## src/rtl/game_sequencer.sv

```systemverilog
// game_sequencer: frame-level controller for the invaders top level.
// Runs on the pixel clock. During scanout it latches the first laser/alien overlap of each frame.
// At every frame boundary it commits that hit: the alien is cleared, score is bumped and
// hit_alien is held for one frame. It also owns the alien alive matrix and the game FSM.
// Optional build macro SCORE_BCD_EN: score is kept as 4-digit packed BCD instead of binary.

module game_sequencer #(
    parameter int unsigned NUM_ROWS          = 3,
    parameter int unsigned NUM_COLUMNS       = 5,
    parameter int unsigned POINTS_PER_ALIEN  = 10,
    parameter int unsigned WAVE_PAUSE_FRAMES = 60,
    localparam int unsigned NumAliens        = NUM_ROWS * NUM_COLUMNS,
    localparam int unsigned RowW             = (NUM_ROWS > 1) ? $clog2(NUM_ROWS) : 1,
    localparam int unsigned ColW             = (NUM_COLUMNS > 1) ? $clog2(NUM_COLUMNS) : 1
) (
    input  logic                 clk,
    input  logic                 reset,
    input  logic                 vsync,
    input  logic                 display_on,
    input  logic                 laser_gfx,
    input  logic                 alien_pixel,
    input  logic [RowW-1:0]      alien_row,
    input  logic [ColW-1:0]      alien_col,
    input  logic                 start,
    input  logic                 invaders_landed,
    output logic [NumAliens-1:0] alive_matrix,
    output logic                 hit_alien,
    output logic [15:0]          score,
    output logic [7:0]           wave,
    output logic [1:0]           game_state,
    output logic                 play_enable
);

    localparam int unsigned IdxW = (NumAliens > 1) ? $clog2(NumAliens) : 1;

    localparam logic [1:0] StIdle      = 2'd0;
    localparam logic [1:0] StPlay      = 2'd1;
    localparam logic [1:0] StWaveClear = 2'd2;
    localparam logic [1:0] StGameOver  = 2'd3;

    // ------------------------------------------------------------------------
    // Score arithmetic
    // ------------------------------------------------------------------------
`ifdef SCORE_BCD_EN
    localparam logic [15:0] PointsBcd = {
        4'((POINTS_PER_ALIEN / 1000) % 10),
        4'((POINTS_PER_ALIEN / 100) % 10),
        4'((POINTS_PER_ALIEN / 10) % 10),
        4'(POINTS_PER_ALIEN % 10)
    };

    // Decimal add with per-digit carry; a carry out of the thousands digit pins at 9999.
    function automatic logic [15:0] score_add(input logic [15:0] a);
        logic [4:0]  digit;
        logic        carry;
        logic [15:0] res;
        carry = 1'b0;
        res   = '0;
        for (int i = 0; i < 4; i++) begin
            digit = {1'b0, a[4*i +: 4]} + {1'b0, PointsBcd[4*i +: 4]} + {4'b0000, carry};
            if (digit >= 5'd10) begin
                digit = digit - 5'd10;
                carry = 1'b1;
            end else begin
                carry = 1'b0;
            end
            res[4*i +: 4] = digit[3:0];
        end
        return carry ? 16'h9999 : res;
    endfunction
`else
    // Binary add that pins at the top of the 16-bit range instead of wrapping.
    function automatic logic [15:0] score_add(input logic [15:0] a);
        logic [16:0] sum;
        sum = {1'b0, a} + 17'(POINTS_PER_ALIEN);
        return sum[16] ? 16'hFFFF : sum[15:0];
    endfunction
`endif

    // ------------------------------------------------------------------------
    // State
    // ------------------------------------------------------------------------
    logic                 vsync_q;
    logic [1:0]           state_q,   state_d;
    logic [NumAliens-1:0] alive_q,   alive_d;
    logic                 hit_q,     hit_d;
    logic [15:0]          score_q,   score_d;
    logic [7:0]           wave_q,    wave_d;
    logic                 pending_q, pending_d;
    logic [IdxW-1:0]      hit_idx_q, hit_idx_d;
    logic [7:0]           pause_q,   pause_d;
    logic                 armed_q,   armed_d;

    logic                 frame_tick;
    logic                 cap_in_range;
    logic [IdxW-1:0]      cap_idx;
    logic                 cap_alive;
    logic                 capture;

    assign frame_tick = vsync & ~vsync_q;

    // Decode the alien under the beam and decide whether this pixel is a new hit for the frame.
    always_comb begin
        cap_in_range = (32'(alien_row) < NUM_ROWS) && (32'(alien_col) < NUM_COLUMNS);
        cap_idx      = IdxW'(32'(alien_row) * NUM_COLUMNS + 32'(alien_col));
        cap_alive    = cap_in_range ? alive_q[cap_idx] : 1'b0;
        // Overlaps on the tick cycle are dropped so a hit never straddles two frames.
        capture      = (state_q == StPlay) & display_on & laser_gfx & alien_pixel &
                       cap_alive & ~pending_q & ~frame_tick;
    end

    // Frame-boundary commit and game FSM; between ticks only the capture latch moves.
    always_comb begin
        state_d   = state_q;
        alive_d   = alive_q;
        hit_d     = hit_q;
        score_d   = score_q;
        wave_d    = wave_q;
        pending_d = pending_q;
        hit_idx_d = hit_idx_q;
        pause_d   = pause_q;
        armed_d   = armed_q;

        if (frame_tick) begin
            case (state_q)
                StIdle: begin
                    if (start) begin
                        state_d   = StPlay;
                        alive_d   = '1;
                        score_d   = '0;
                        wave_d    = 8'd1;
                        hit_d     = 1'b0;
                        pending_d = 1'b0;
                    end
                end

                StPlay: begin
                    hit_d     = pending_q;
                    pending_d = 1'b0;
                    if (pending_q) begin
                        alive_d[hit_idx_q] = 1'b0;
                        score_d            = score_add(score_q);
                    end
                    // Landing wins over clearing the wave, but the same-tick hit still counts.
                    if (invaders_landed) begin
                        state_d = StGameOver;
                    end else if (alive_d == '0) begin
                        state_d = StWaveClear;
                        pause_d = 8'(WAVE_PAUSE_FRAMES);
                    end
                end

                StWaveClear: begin
                    hit_d   = 1'b0;
                    pause_d = pause_q - 8'd1;
                    if (pause_q <= 8'd1) begin
                        pause_d = 8'd0;
                        alive_d = '1;
                        wave_d  = (wave_q == 8'hFF) ? wave_q : wave_q + 8'd1;
                        state_d = StPlay;
                    end
                end

                default: begin
                    // Game over: a restart needs the button seen released at some tick first.
                    hit_d = 1'b0;
                    if (start && armed_q) begin
                        armed_d   = 1'b0;
                        state_d   = StPlay;
                        alive_d   = '1;
                        score_d   = '0;
                        wave_d    = 8'd1;
                        pending_d = 1'b0;
                    end else if (!start) begin
                        armed_d = 1'b1;
                    end
                end
            endcase
        end else if (capture) begin
            pending_d = 1'b1;
            hit_idx_d = cap_idx;
        end
    end

    // State registers with synchronous reset.
    always_ff @(posedge clk) begin
        if (reset) begin
            vsync_q   <= 1'b0;
            state_q   <= StIdle;
            alive_q   <= '1;
            hit_q     <= 1'b0;
            score_q   <= '0;
            wave_q    <= '0;
            pending_q <= 1'b0;
            hit_idx_q <= '0;
            pause_q   <= '0;
            armed_q   <= 1'b0;
        end else begin
            vsync_q   <= vsync;
            state_q   <= state_d;
            alive_q   <= alive_d;
            hit_q     <= hit_d;
            score_q   <= score_d;
            wave_q    <= wave_d;
            pending_q <= pending_d;
            hit_idx_q <= hit_idx_d;
            pause_q   <= pause_d;
            armed_q   <= armed_d;
        end
    end

    assign alive_matrix = alive_q;
    assign hit_alien    = hit_q;
    assign score        = score_q;
    assign wave         = wave_q;
    assign game_state   = state_q;
    assign play_enable  = (state_q == StPlay);

endmodule

```

## config.mk

```make
export PLATFORM = asap7
export DESIGN_NAME = game_sequencer
export DESIGN_NICKNAME = d
export VERILOG_FILES = /design/src/rtl/game_sequencer.sv
export SDC_FILE = /design/constraint.sdc
export NUM_CORES = 1
export LEC_CHECK = 0
export ABC_AREA = 1
export BUFFER_PORTS_ARGS = -buffer_cell BUFx2_ASAP7_75t_R
export CAP_MARGIN = 20
export CORE_ASPECT_RATIO = 1.25
export CORE_UTILIZATION = 55
export CORNER = BC
export DETAILED_ROUTE_END_ITERATION = 8
export PLACE_DENSITY = 0.88
export SETUP_SLACK_MARGIN = 10.0
export SLEW_MARGIN = 20
export SYNTH_ARGS = -nofsm -noshare
export SYNTH_HDL_FRONTEND = slang
export SYNTH_SLANG_ARGS = --single-unit
```

## constraint.sdc

```tcl
# times in ps, capacitances in fF
create_clock -name clk -period 520 [get_ports clk]
set_input_delay 52 -clock clk [delete_from_list [all_inputs] [get_ports clk]]
set_output_delay 52 -clock clk [all_outputs]
set_load 3 [all_outputs]
```

* After elaboration in Yosys (flattened, before gate mapping) *
Cells that the tools add are included.

cells by class
  $mul = 1
  add/sub/neg operators = 4
  muxes and demuxes = 40
  reductions and logical operators = 20
  bitwise logic cells = 15
  $lt $le $gt $ge = 6
  eq/ne operators = 14

operator list
  kind                                                                              count
  15-bit 2-to-1 mux                                                                 6
  16-bit 2-to-1 mux                                                                 4
  8-bit 2-to-1 mux                                                                  7
  16-bit one-hot mux with 3 select lines                                            1
  15-bit one-hot mux with 3 select lines                                            1
  8-bit one-hot mux with 3 select lines                                             1
  16-bit by 4-bit adder with 17-bit output, second input constant                   1
  8-bit one-hot mux with 2 select lines                                             1
  15-bit bitwise AND                                                                1
  15-bit zero test                                                                  1
  15-bit inverter                                                                   1
  4-bit AND reduction                                                               3
  4-bit by 5-bit less-than comparator with 1-bit output, second input constant      2
  2-bit 2-to-1 mux                                                                  5
  2-bit inequality test, second input constant                                      5
  5-bit AND reduction                                                               2
  1-bit 2-to-1 mux                                                                  9
  8-bit by 1-bit adder with 8-bit output, second input constant                     1
  8-bit == test, second input constant                                              1
  8-bit by 1-bit less-or-equal comparator with 1-bit output, second input constant  1
  8-bit by 1-bit subtractor with 8-bit output, second input constant                1
  1-bit bitwise AND                                                                 7
  2-bit by 1-bit inequality test with 1-bit output, second input constant           3
  1-bit inverter                                                                    6
  24 further kinds                                                                  29

storage, ports and cells
  flip-flop bits (word level) = 57
  bits of input ports = 13
  logic and storage cells = 110
  output and inout port bits = 43

* Depth between registers and ports, before layout *
Gate-level depths: netlist of the first run.

  word-level depth = 13
  mapped depth = 15
  depth with buffers taken out = 13

* Worst setup path after synthesis of the first run *
No wires, ideal clock.

  path kind = input to register
  start = in alien_row[0]
  end = reg hit_idx_q[3]
  arrival = 284.5 ps
  data required time = 509.8 ps
  stages = 15
  path slack = 225.3 ps
  setup time = 10.2 ps
  buffers on the path = 2
  cell sequence = BUFx3 -> AND2x2 -> AND2x2 -> FAx1 -> BUFx3 -> INVx1 -> NAND2x1 -> AO21x1 -> AO21x1 -> NAND2x1 -> AOI21x1 -> NAND2x2 -> INVx1 -> OAI21x1 -> NOR2x1

between the ends
  word-level cells in the longest chain between the ends = 9
  elaborated cells on any way between the ends = 11
  those cells by class = 1 x add/sub; 1 x mul; 1 x order compare; 3 x mux; 3 x bitwise; 2 x reduce/logical

RTL lines
  element                                      line  RTL
  start: declaration                           22    input logic [RowW-1:0] alien_row,
  2-bit by 3-bit multiplier with 4-bit output  105   cap_idx = IdxW'(32'(alien_row) * NUM_COLUMNS + 32'(alien_col));
  4-bit by 3-bit adder with 4-bit output       105
  1-bit binary-select mux with 4-bit select    106   cap_alive = cap_in_range ? alive_q[cap_idx] : 1'b0;
  1-bit 2-to-1 mux (implied by the code)       106
  1-bit 2-to-1 mux                             106
  1-bit bitwise AND                            108   capture = (state_q == StPlay) & display_on & laser_gfx & alien_pixel &
  1-bit bitwise AND (2 in a row)               109   cap_alive & ~pending_q & ~frame_tick;
  2-bit AND reduction (no line)                --
  end signal: assignment                       206   hit_idx_q <= hit_idx_d;
  end: declaration                             90    logic [IdxW-1:0] hit_idx_q, hit_idx_d;

Parallel ways exist; a longest one is shown, timed or not. The select of a mux whose other input is x is not followed.
A chain may end at the register's enable or synchronous reset.

* Final worst setup path of the first run *
  start = in alien_row[1]
  end = reg hit_idx_q[0]

between the ends
  word-level cells in the longest chain between the ends = 9
  elaborated cells on any way between the ends = 11
  those cells by class = 1 x add/sub; 1 x mul; 1 x order compare; 3 x mux; 3 x bitwise; 2 x reduce/logical

RTL lines
  element                                      line
  2-bit by 3-bit multiplier with 4-bit output  105
  4-bit by 3-bit adder with 4-bit output       105
  1-bit binary-select mux with 4-bit select    106
  1-bit 2-to-1 mux (implied by the code)       106
  1-bit 2-to-1 mux *                           106
  1-bit bitwise AND *                          108
  1-bit bitwise AND * (2 in a row)             109
  2-bit AND reduction (no line) *              --

Every way passes the cells marked *; elsewhere a longest branch is shown, timed or not. The select of a mux whose other input is x is not followed.

==> results of run 1 <==
worst max-delay path: cells and delay by family:
family,cells,cell delay (ps)
xor+xnor,1,28
fa+ha+maj,1,28
compound gates,4,52
buf+inv,5,85
simple gates,4,53
synth_stat cells:
master / n / area share
AND3x4: 1 / 0.0034
AOI21x1: 39 / 0.075
BUFx3: 3 / 0.0043
INVx3: 4 / 0.0048
BUFx12f: 2 / 0.0087
INVx2: 13 / 0.013
AND2x2: 18 / 0.026
XNOR2x2: 3 / 0.0080
OR4x1: 1 / 0.0017
FAx1: 1 / 0.0034
NOR2x1: 57 / 0.082
BUFx6f: 4 / 0.0096
OA211x2: 1 / 0.0019
AND4x1: 4 / 0.0067
AOI211x1: 4 / 0.012
AND2x4: 1 / 0.0024
NOR2x2: 8 / 0.019
BUFx2: 7 / 0.0084
XOR2x2: 16 / 0.042
NOR3x1: 4 / 0.011
NAND2x2: 5 / 0.012
NAND2x1: 57 / 0.082
AO21x1: 37 / 0.054
AO21x2: 2 / 0.0034
NOR3x2: 1 / 0.0048
BUFx16f: 1 / 0.0053
AND3x2: 1 / 0.0017
OAI21x1: 34 / 0.066
OA21x2: 28 / 0.047
OR2x2: 1 / 0.0014
NAND3x2: 1 / 0.0048
INVx5: 2 / 0.0034
NAND3x1: 12 / 0.032
INVx1: 59 / 0.043
AND3x1: 15 / 0.022
DFFHQNx1: 57 / 0.27
registers in the layout (all words and copies together) (netlist names):
| name | flops |
|---|---|
| score | 16 |
| game_state | 2 |
| hit_idx_q | 4 |
| pause_q | 8 |
| armed_q | 1 |
| hit_alien | 1 |
| alive_matrix | 15 |
| pending_q | 1 |
| wave | 8 |
| vsync_q | 1 |
final cells by class:
cell class	count	area (um2)
Clock buffer	13	1.78
Clock inverter	3	0.219
Fill cell	537	41.6
Inverter	78	3.83
Multi-Input combinational cell	352	37.8
Sequential cell	57	16.6
Tap cell	86	2.51
Timing Repair Buffer	56	4.10
logic make-up after synthesis:
| family | Yosys count |
|---|---|
| compound gates | 145 |
| xor+xnor | 19 |
| fa+ha+maj | 1 |
| buf+inv | 95 |
| flops | 57 |
| simple gates | 187 |
power by group through the flow:
| stage | clock [mW] | combinational (mW) | sequential [mW] |
|---|---|---|---|
| after floorplan | 0 | 0.0709 | 0.176 |
| after global placement | 0 | 0.0755 | 0.179 |
| after detailed placement | 0 | 0.0764 | 0.179 |
| after CTS | 0.157 | 0.0766 | 0.173 |
| after global routing | 0.161 | 0.0795 | 0.173 |
| final | 0.156 | 0.0768 | 0.173 |
routing by layer:
metal | share of wire | GRT usage
M7 | 0 | 0
M6 | 0 | 0
M5 | 0.020 | 0.0238
M4 | 0.088 | 0.0311
M3 | 0.54 | 0.205
M2 | 0.35 | 0.191
final timing paths:
| path | endpoint | cells after the start |
|---|---|---|
| worst max-delay path | hit_idx_q[0] | 15 |
| worst min-delay path | vsync_q | 2 |
| worst max register to register | pause_q[1] | 10 |
| worst min register to register | wave[7] | 1 |
cells in the final DEF, fill, tap and decap left out, drive strengths merged:
master / n
AND2: 19
AND3: 17
AND4: 4
AO21: 39
AOI21: 39
AOI211: 4
BUF: 69
DFFHQN: 57
FA: 1
INV: 81
NAND2: 62
NAND3: 13
NOR2: 65
NOR3: 5
OA21: 28
OA211: 1
OAI21: 34
OR2: 1
OR4: 1
XNOR2: 3
XOR2: 16
==> flow_metrics.tcl, run 1 <==
set metrics [dict create \
    numPortBuffers 55 \
    synth_comb_area_leader "simple AND/OR/NAND/NOR gates" \
    finalNonFillerCells 645 \
    swShare 0.296 \
    max_stage_delay_ps 28 \
    synth_xor_area_frac 0.0504 \
    combPwrFrac 0.190 \
    place_ws_ps 203 \
    initial_core_util 0.558 \
    cp.required_ps 556 \
    pwr-share-clk 0.384 \
    vias_per_cell 6.63 \
    tns_ps 0 \
    final_util 0.617 \
    cts_tree "done" \
    p_per_area_mw_per_mm2 6060 \
    fmax_mhz 3780 \
    vias 4279 \
    whs_ps 18.9 \
    slowest_stage "XOR2x2" \
    status "complete, no violations" \
    syn_nets 518 \
    cp-start-kind "primary input" \
    seqPwrFrac 0.426 \
    ys_warn_count 1 \
    final_nets 568 \
    postCtsSetupRepairBufs 0 \
    final_area_um2 66.9 \
    syn_avg_cell_area_um2 0.120 \
    finalPower_uw 405 \
    peakVddDrop_v 0.00206 \
    diodes 0 \
    synth_compound_area_frac 0.258 \
    setup_viol 0 \
    crit_type "in2reg" \
    hold_viol 0 \
    worst_slack_ps 255 \
    slew_headroom 0.558 \
    crit_path_end_kind "flip-flop" \
    r2r_slack_ps 260 \
    drc 0 \
    syn-cell-area_um2 60.5 \
    drtIter0Drc 66 \
    cts_made_buffers 9 \
    cts_hold_buf 0 \
    worstHoldStart "vsync" \
    rsz0062_at_grt "no" \
    io-pin-count 56 \
    synthCells 504 \
    max_slew.worst_pin.slew_ps 141 \
    rows 43 \
    dp.cells 629 \
    grt_pass1_vias 4123 \
    overflow 0 \
    worstPathArrival_ps 300 \
    p_leak_nw 43.8 \
    root_buffer "BUFx4" \
    postRouteAntennaNets 0 \
    htreeDepth 3 \
    grt_pass1_wl_mm 1.90 \
    place_congestion 0.577 \
    r2r-start "hit_idx_q[0]" \
    internal_power_uw 285 \
    min-delay-path-class "in2reg" \
    crit_chain "BUFx2 > XOR2x2 > AND2x2 > FAx1 > BUFx3 > INVx1 > OA21x2 > OAI21x1 > INVx1 > NOR2x1 > OAI21x1 > NAND2x2 > INVx1 > OAI21x1 > NOR2x1" \
    dieArea_um2 156 \
    drive_above_1_share 0.318 \
    synthSimpleGateAreaFrac 0.313 \
    crit_fanout 8 \
    chipHeight_um 13.7 \
    path_clk_slew_ps 16 \
    place_hpwl_um 905 \
    fin_crit_sh 0.509 \
    p_sw_uw 120 \
    cap_viol_max_count 0 \
    crit_start "alien_row[1]" \
    wl_m2_um 398 \
    postPlaceCellArea_um2 64.9 \
    clock_latency_ps 46 \
    drtPass1Iterations 3 \
    syn_to_final_growth_pct 10.6 \
    die_x_um 11.4 \
    grt.total_usage 0.0936 \
    m4_length_um 101 \
    wl_m3_um 621 \
    cts_sinks 57 \
    yosysSeqAreaShare 0.275 \
    cts_resized 0 \
    period_needed_ps 265 \
    ys_ff_latch 57 \
    synth.distinct_cells 36 \
    drt-total-wl_mm 1.15 \
    grt_start_max_net_pins 23 \
    final_max_slew_viol_count 0 \
    clockBufferDepth 2 \
    core_area_um2 108 \
    synth-adder-area-share 0.00337 \
    fin_worst_skew_ps 3.03 \
    post_drt_wl_per_cell_um 1.78 \
]
(Power assumes the default switching activity.)
==> run 2, diff against run 1 <==
- clock period: 520 -> 260 ps (I/O delays scaled with it)
==> flow_metrics.tcl, run 2 (synthesized netlist as in run 1, its figures left out) <==
set metrics [dict create \
    status "complete, no violations" \
    path_clk_slew_ps 15 \
    htreeDepth 3 \
    p_sw_uw 234 \
    core_area_um2 108 \
    worst_slack_ps 21.7 \
    drt-total-wl_mm 1.16 \
    slew_headroom 0.751 \
    drtIter0Drc 63 \
    vias 4356 \
    period_needed_ps 238 \
    diodes 0 \
    fin_crit_sh 0.917 \
    path_depth 11 \
    cp.required_ps 295 \
    path_buf_inv 2 \
    root_buffer "BUFx4" \
    finalPower_uw 820 \
    whs_ps 1.81 \
    grt_pass1_vias 4184 \
    drtPass1Iterations 4 \
    largest_register_ffs 16 \
    vias_per_cell 6.58 \
    io-pin-count 56 \
    crit_fanout 7 \
    worstPathArrival_ps 274 \
    crit_chain "INVx3 > NOR2x2 > INVx3 > OAI21x1 > NAND2x1 > NOR2x1 > NAND2x1 > NOR2x1 > AOI21x1 > OAI21x1 > AOI21x1" \
    place_congestion 0.567 \
    rsz0062_at_grt "no" \
    cap_viol_max_count 0 \
    drc 0 \
    place_hpwl_um 920 \
    swShare 0.285 \
    cts_sinks 57 \
    grt_pass1_wl_mm 1.92 \
    syn_to_final_growth_pct 13.3 \
    min-delay-path-class "in2reg" \
    dieArea_um2 156 \
    finalNonFillerCells 662 \
    hold_viol 0 \
    overflow 0 \
    final_nets 586 \
    seqPwrFrac 0.420 \
    cp-start-kind "flip-flop" \
    slowest_stage "DFFHQNx1" \
    die_x_um 11.4 \
    place_ws_ps -6.73 \
    pwr-share-clk 0.379 \
    grt_start_max_net_pins 22 \
    final_cell_mix "57 x INVx1, 57 x NAND2x1, 57 x NOR2x1, 57 x DFFHQNx1, 57 x BUFx2" \
    cts_tree "done" \
    p_leak_nw 45.5 \
    min_path_cells 3 \
    p_per_area_mw_per_mm2 12000 \
    setup_viol 0 \
    final_max_slew_viol_count 0 \
    grt.total_usage 0.0946 \
    combPwrFrac 0.201 \
    rows 43 \
    postCtsSetupRepairBufs 0 \
    fin_worst_skew_ps 2.52 \
    initial_core_util 0.558 \
    crit_path_end_kind "flip-flop" \
    peakVddDrop_v 0.00422 \
    clockBufferDepth 2 \
    drive_above_1_share 0.342 \
    numPortBuffers 55 \
    cp_top_family "compound AO/OA/AOI/OAI gates" \
    cts_hold_buf 2 \
    post_drt_wl_per_cell_um 1.75 \
    nFillCells 554 \
    fmax_mhz 4200 \
    cts_resized 0 \
    crit_type "reg2reg" \
    rr_worst_depth 11 \
    dp.cells 645 \
    clock_latency_ps 46 \
    cts_made_buffers 9 \
    chipHeight_um 13.7 \
    max_stage_delay_ps 59 \
    postRouteAntennaNets 0 \
    max_slew.worst_pin.slew_ps 79.6 \
    internal_power_uw 586 \
]
[run 2: cell types whose count changed in the layout (fill, tap and decap cells not counted), sizes merged]
cell  delta
INV      -3
BUF     +20
[run 2: power by group through the flow]
stage | clock network [mW] | registers, mW | logic (mW)
global placement | 0 | 0.356 | 0.161
finish | 0.311 | 0.344 | 0.165
floorplan | 0 | 0.353 | 0.143
CTS | 0.311 | 0.344 | 0.165
detailed placement | 0 | 0.356 | 0.163
global route | 0.322 | 0.345 | 0.171
[run 2: routing by layer]
layer | wire length, um | part of all wire | global-route usage
M2 | 412 | 0.36 | 0.194
M3 | 629 | 0.54 | 0.208
M4 | 91 | 0.079 | 0.0289
M5 | 24 | 0.021 | 0.0241
M6 | 0 | 0 | 0
M7 | 0 | 0 | 0
[run 2: final timing paths]
check,from,to,slack [ps]
setup / recovery,hit_idx_q[3],pause_q[1],22
setup reg to reg,hit_idx_q[3],pause_q[1],22
hold / removal,start,armed_q,2
hold reg to reg,wave[7],wave[7],37
[run 2: stage by stage]
step	cell area, um2	utilization	setup TNS (ps)
floorplan	60.6	-	0
global placement	66.4	0.612	0
detailed placement	66.4	0.612	-22.1
CTS	68.5	0.632	0
global route	68.5	0.632	0
finish	68.5	0.632	0
[run 2: worst register-to-register path, stage by stage (launching register included)]
cell and delay (ps):
DFFHQNx1 59, INVx3 17, NOR2x2 16, INVx3 15, OAI21x1 15, NAND2x1 16
NOR2x1 10, NAND2x1 11, NOR2x1 13, AOI21x1 32, OAI21x1 15, AOI21x1 9
[run 2: final cells by class]
cell class,instances,area [um2],share of cell area
tap,86,2.51,0.0366
inverter,78,3.89,0.0568
clock buffer,15,1.97,0.0287
timing repair buffer,74,5.64,0.0823
multi-input combinational,352,37.9,0.553
sequential,57,16.6,0.243
==> run 3, diff against run 2 <==
- CORE_UTILIZATION: 55 -> 54
- PLACE_DENSITY: 0.88 -> 0.9
- clock period: 260 -> 200 ps (I/O delays scaled with it)
==> flow_metrics.tcl, run 3 (synthesized netlist as in run 1, its figures left out) <==
set metrics [dict create \
    initial_core_util 0.555 \
    fin_worst_skew_ps 3.06 \
    grt.total_usage 0.108 \
    io-pin-count 56 \
    path_buf_inv 2 \
    grt_start_max_net_pins 18 \
    place_hpwl_mm 1.01 \
    violations "setup timing" \
    root_buffer "BUFx4" \
    drtIter0Drc 67 \
    grt_pass1_wl_mm 2.23 \
    crit_path_end_kind "flip-flop" \
    peakVddDrop_v 0.00730 \
    rsz0062_at_grt "yes" \
    status "finished with violations" \
    largest_register_ffs 16 \
    post_drt_wl_per_cell_um 1.93 \
    numPortBuffers 55 \
    setup_viol 15 \
    dp.cells 709 \
    htreeDepth 3 \
    rows 43 \
    overflow 0 \
    diodes 0 \
    syn_to_final_growth_pct 31.6 \
    p_leak_nw 60.5 \
    worst_slack_ps -25.6 \
    place_ws_ps -64.3 \
    slowest_stage "DFFHQNx1" \
    cts_sinks 57 \
    dieArea_um2 159 \
    clockBufferDepth 2 \
    slew_headroom 0.861 \
    final_cell_mix "91 x BUFx3, 58 x BUFx2, 55 x NOR2x1" \
    fmax_mhz 4430 \
    p_per_area_mw_per_mm2 13900 \
    path_clk_slew_ps 16 \
    whs_ps 4.98 \
    cp.required_ps 235 \
    cap_viol_max_count 0 \
    place_congestion 0.545 \
    drtPass1Iterations 3 \
    r2r_slack_ps -26 \
    vias 4957 \
    period_needed_ps 226 \
    postRouteAntennaNets 0 \
    vias_per_cell 6.51 \
    clock_latency_ps 46 \
    layout_commonest_cell "BUFx3" \
    cts_made_buffers 9 \
    cp-start-kind "flip-flop" \
    max_slew.worst_pin.slew_ps 44.5 \
    drc 0 \
    drive_above_1_share 0.467 \
    fin_crit_sh 1.13 \
    grt_pass1_vias 4787 \
    hold_viol 0 \
    die_x_um 11.5 \
    final_max_slew_viol_count 0 \
    crit_fanout 7 \
    finalNonFillerCells 762 \
    max_stage_delay_ps 43 \
    worstPathArrival_ps 261 \
    cp_top_family "simple AND/OR/NAND/NOR gates" \
    chipHeight_um 13.8 \
    crit_chain "BUFx6f > NOR2x2 > NAND2x2 > OAI21x1 > NAND2x1 > NOR2x1 > NAND2x1 > NOR2x1 > AOI21x1 > BUFx6f > OAI21x1 > AOI21x1" \
    cts_tree "done" \
    crit_type "reg2reg" \
    drt-total-wl_mm 1.47 \
    final_nets 685 \
    min-delay-path-class "in2reg" \
    core_area_um2 109 \
]
-- run 3: routing by layer --
metal	up-vias	routed length, um	global-route usage
M1	1946	-	-
M2	2660	447	0.205
M7	-	0	0
M3	306	839	0.254
M5	0	35	0.0325
M4	45	146	0.0256
M6	0	0	0
-- run 3: stage by stage --
| step | TNS [ps] | util | total power [mW] | cell area [um2] |
|---|---|---|---|---|
| after floorplan | -325 | - | 0.652 | 61.3 |
| after global placement | -375 | 0.671 | 0.709 | 73.2 |
| after detailed placement | -434 | 0.671 | 0.713 | 73.2 |
| after CTS | -126 | 0.713 | 1.09 | 77.7 |
| after global routing | -291 | 0.730 | 1.13 | 79.6 |
| final | -244 | 0.730 | 1.11 | 79.6 |
-- run 3: layout make-up --
class,instances,area [um2]
clock inverters,3,0.248
repair inverters,1,0.0729
flip-flops and latches,57,16.7
fillers,447,29.5
inverters,78,4.11
multi-input cells,353,39.0
well taps,86,2.51
repair buffers,171,15.5
clock buffers,13,1.57
-- run 3: timing repair --
item	CTS	global route
cloned	1	2
endpoints found under the setup margin	31	53
resized for setup	16	14
pin swaps	38	39
setup buffers	15	15
hold buffers	4	0
endpoints found under the hold margin	5	0
-- run 3: worst paths after layout --
| check | depth (start not counted) | endpoint | startpoint |
|---|---|---|---|
| worst max-delay path | 12 | pause_q[4] | pending_q |
| worst min-delay path | 3 | score[11] | reset |
| worst max register to register | 12 | pause_q[4] | pending_q |
| worst min register to register | 1 | wave[3] | wave[3] |
-- run 3: power breakdown --
part | switching, mW | internal [mW]
registers | 0.00672 | 0.439
logic | 0.160 | 0.129
clock network | 0.173 | 0.201
total | 0.340 | 0.769
-- run 3: tightest hold or removal path, cell delays in order --
cell     delay [ps]
BUFx2            20
AO21x1           16
AOI21x1           7
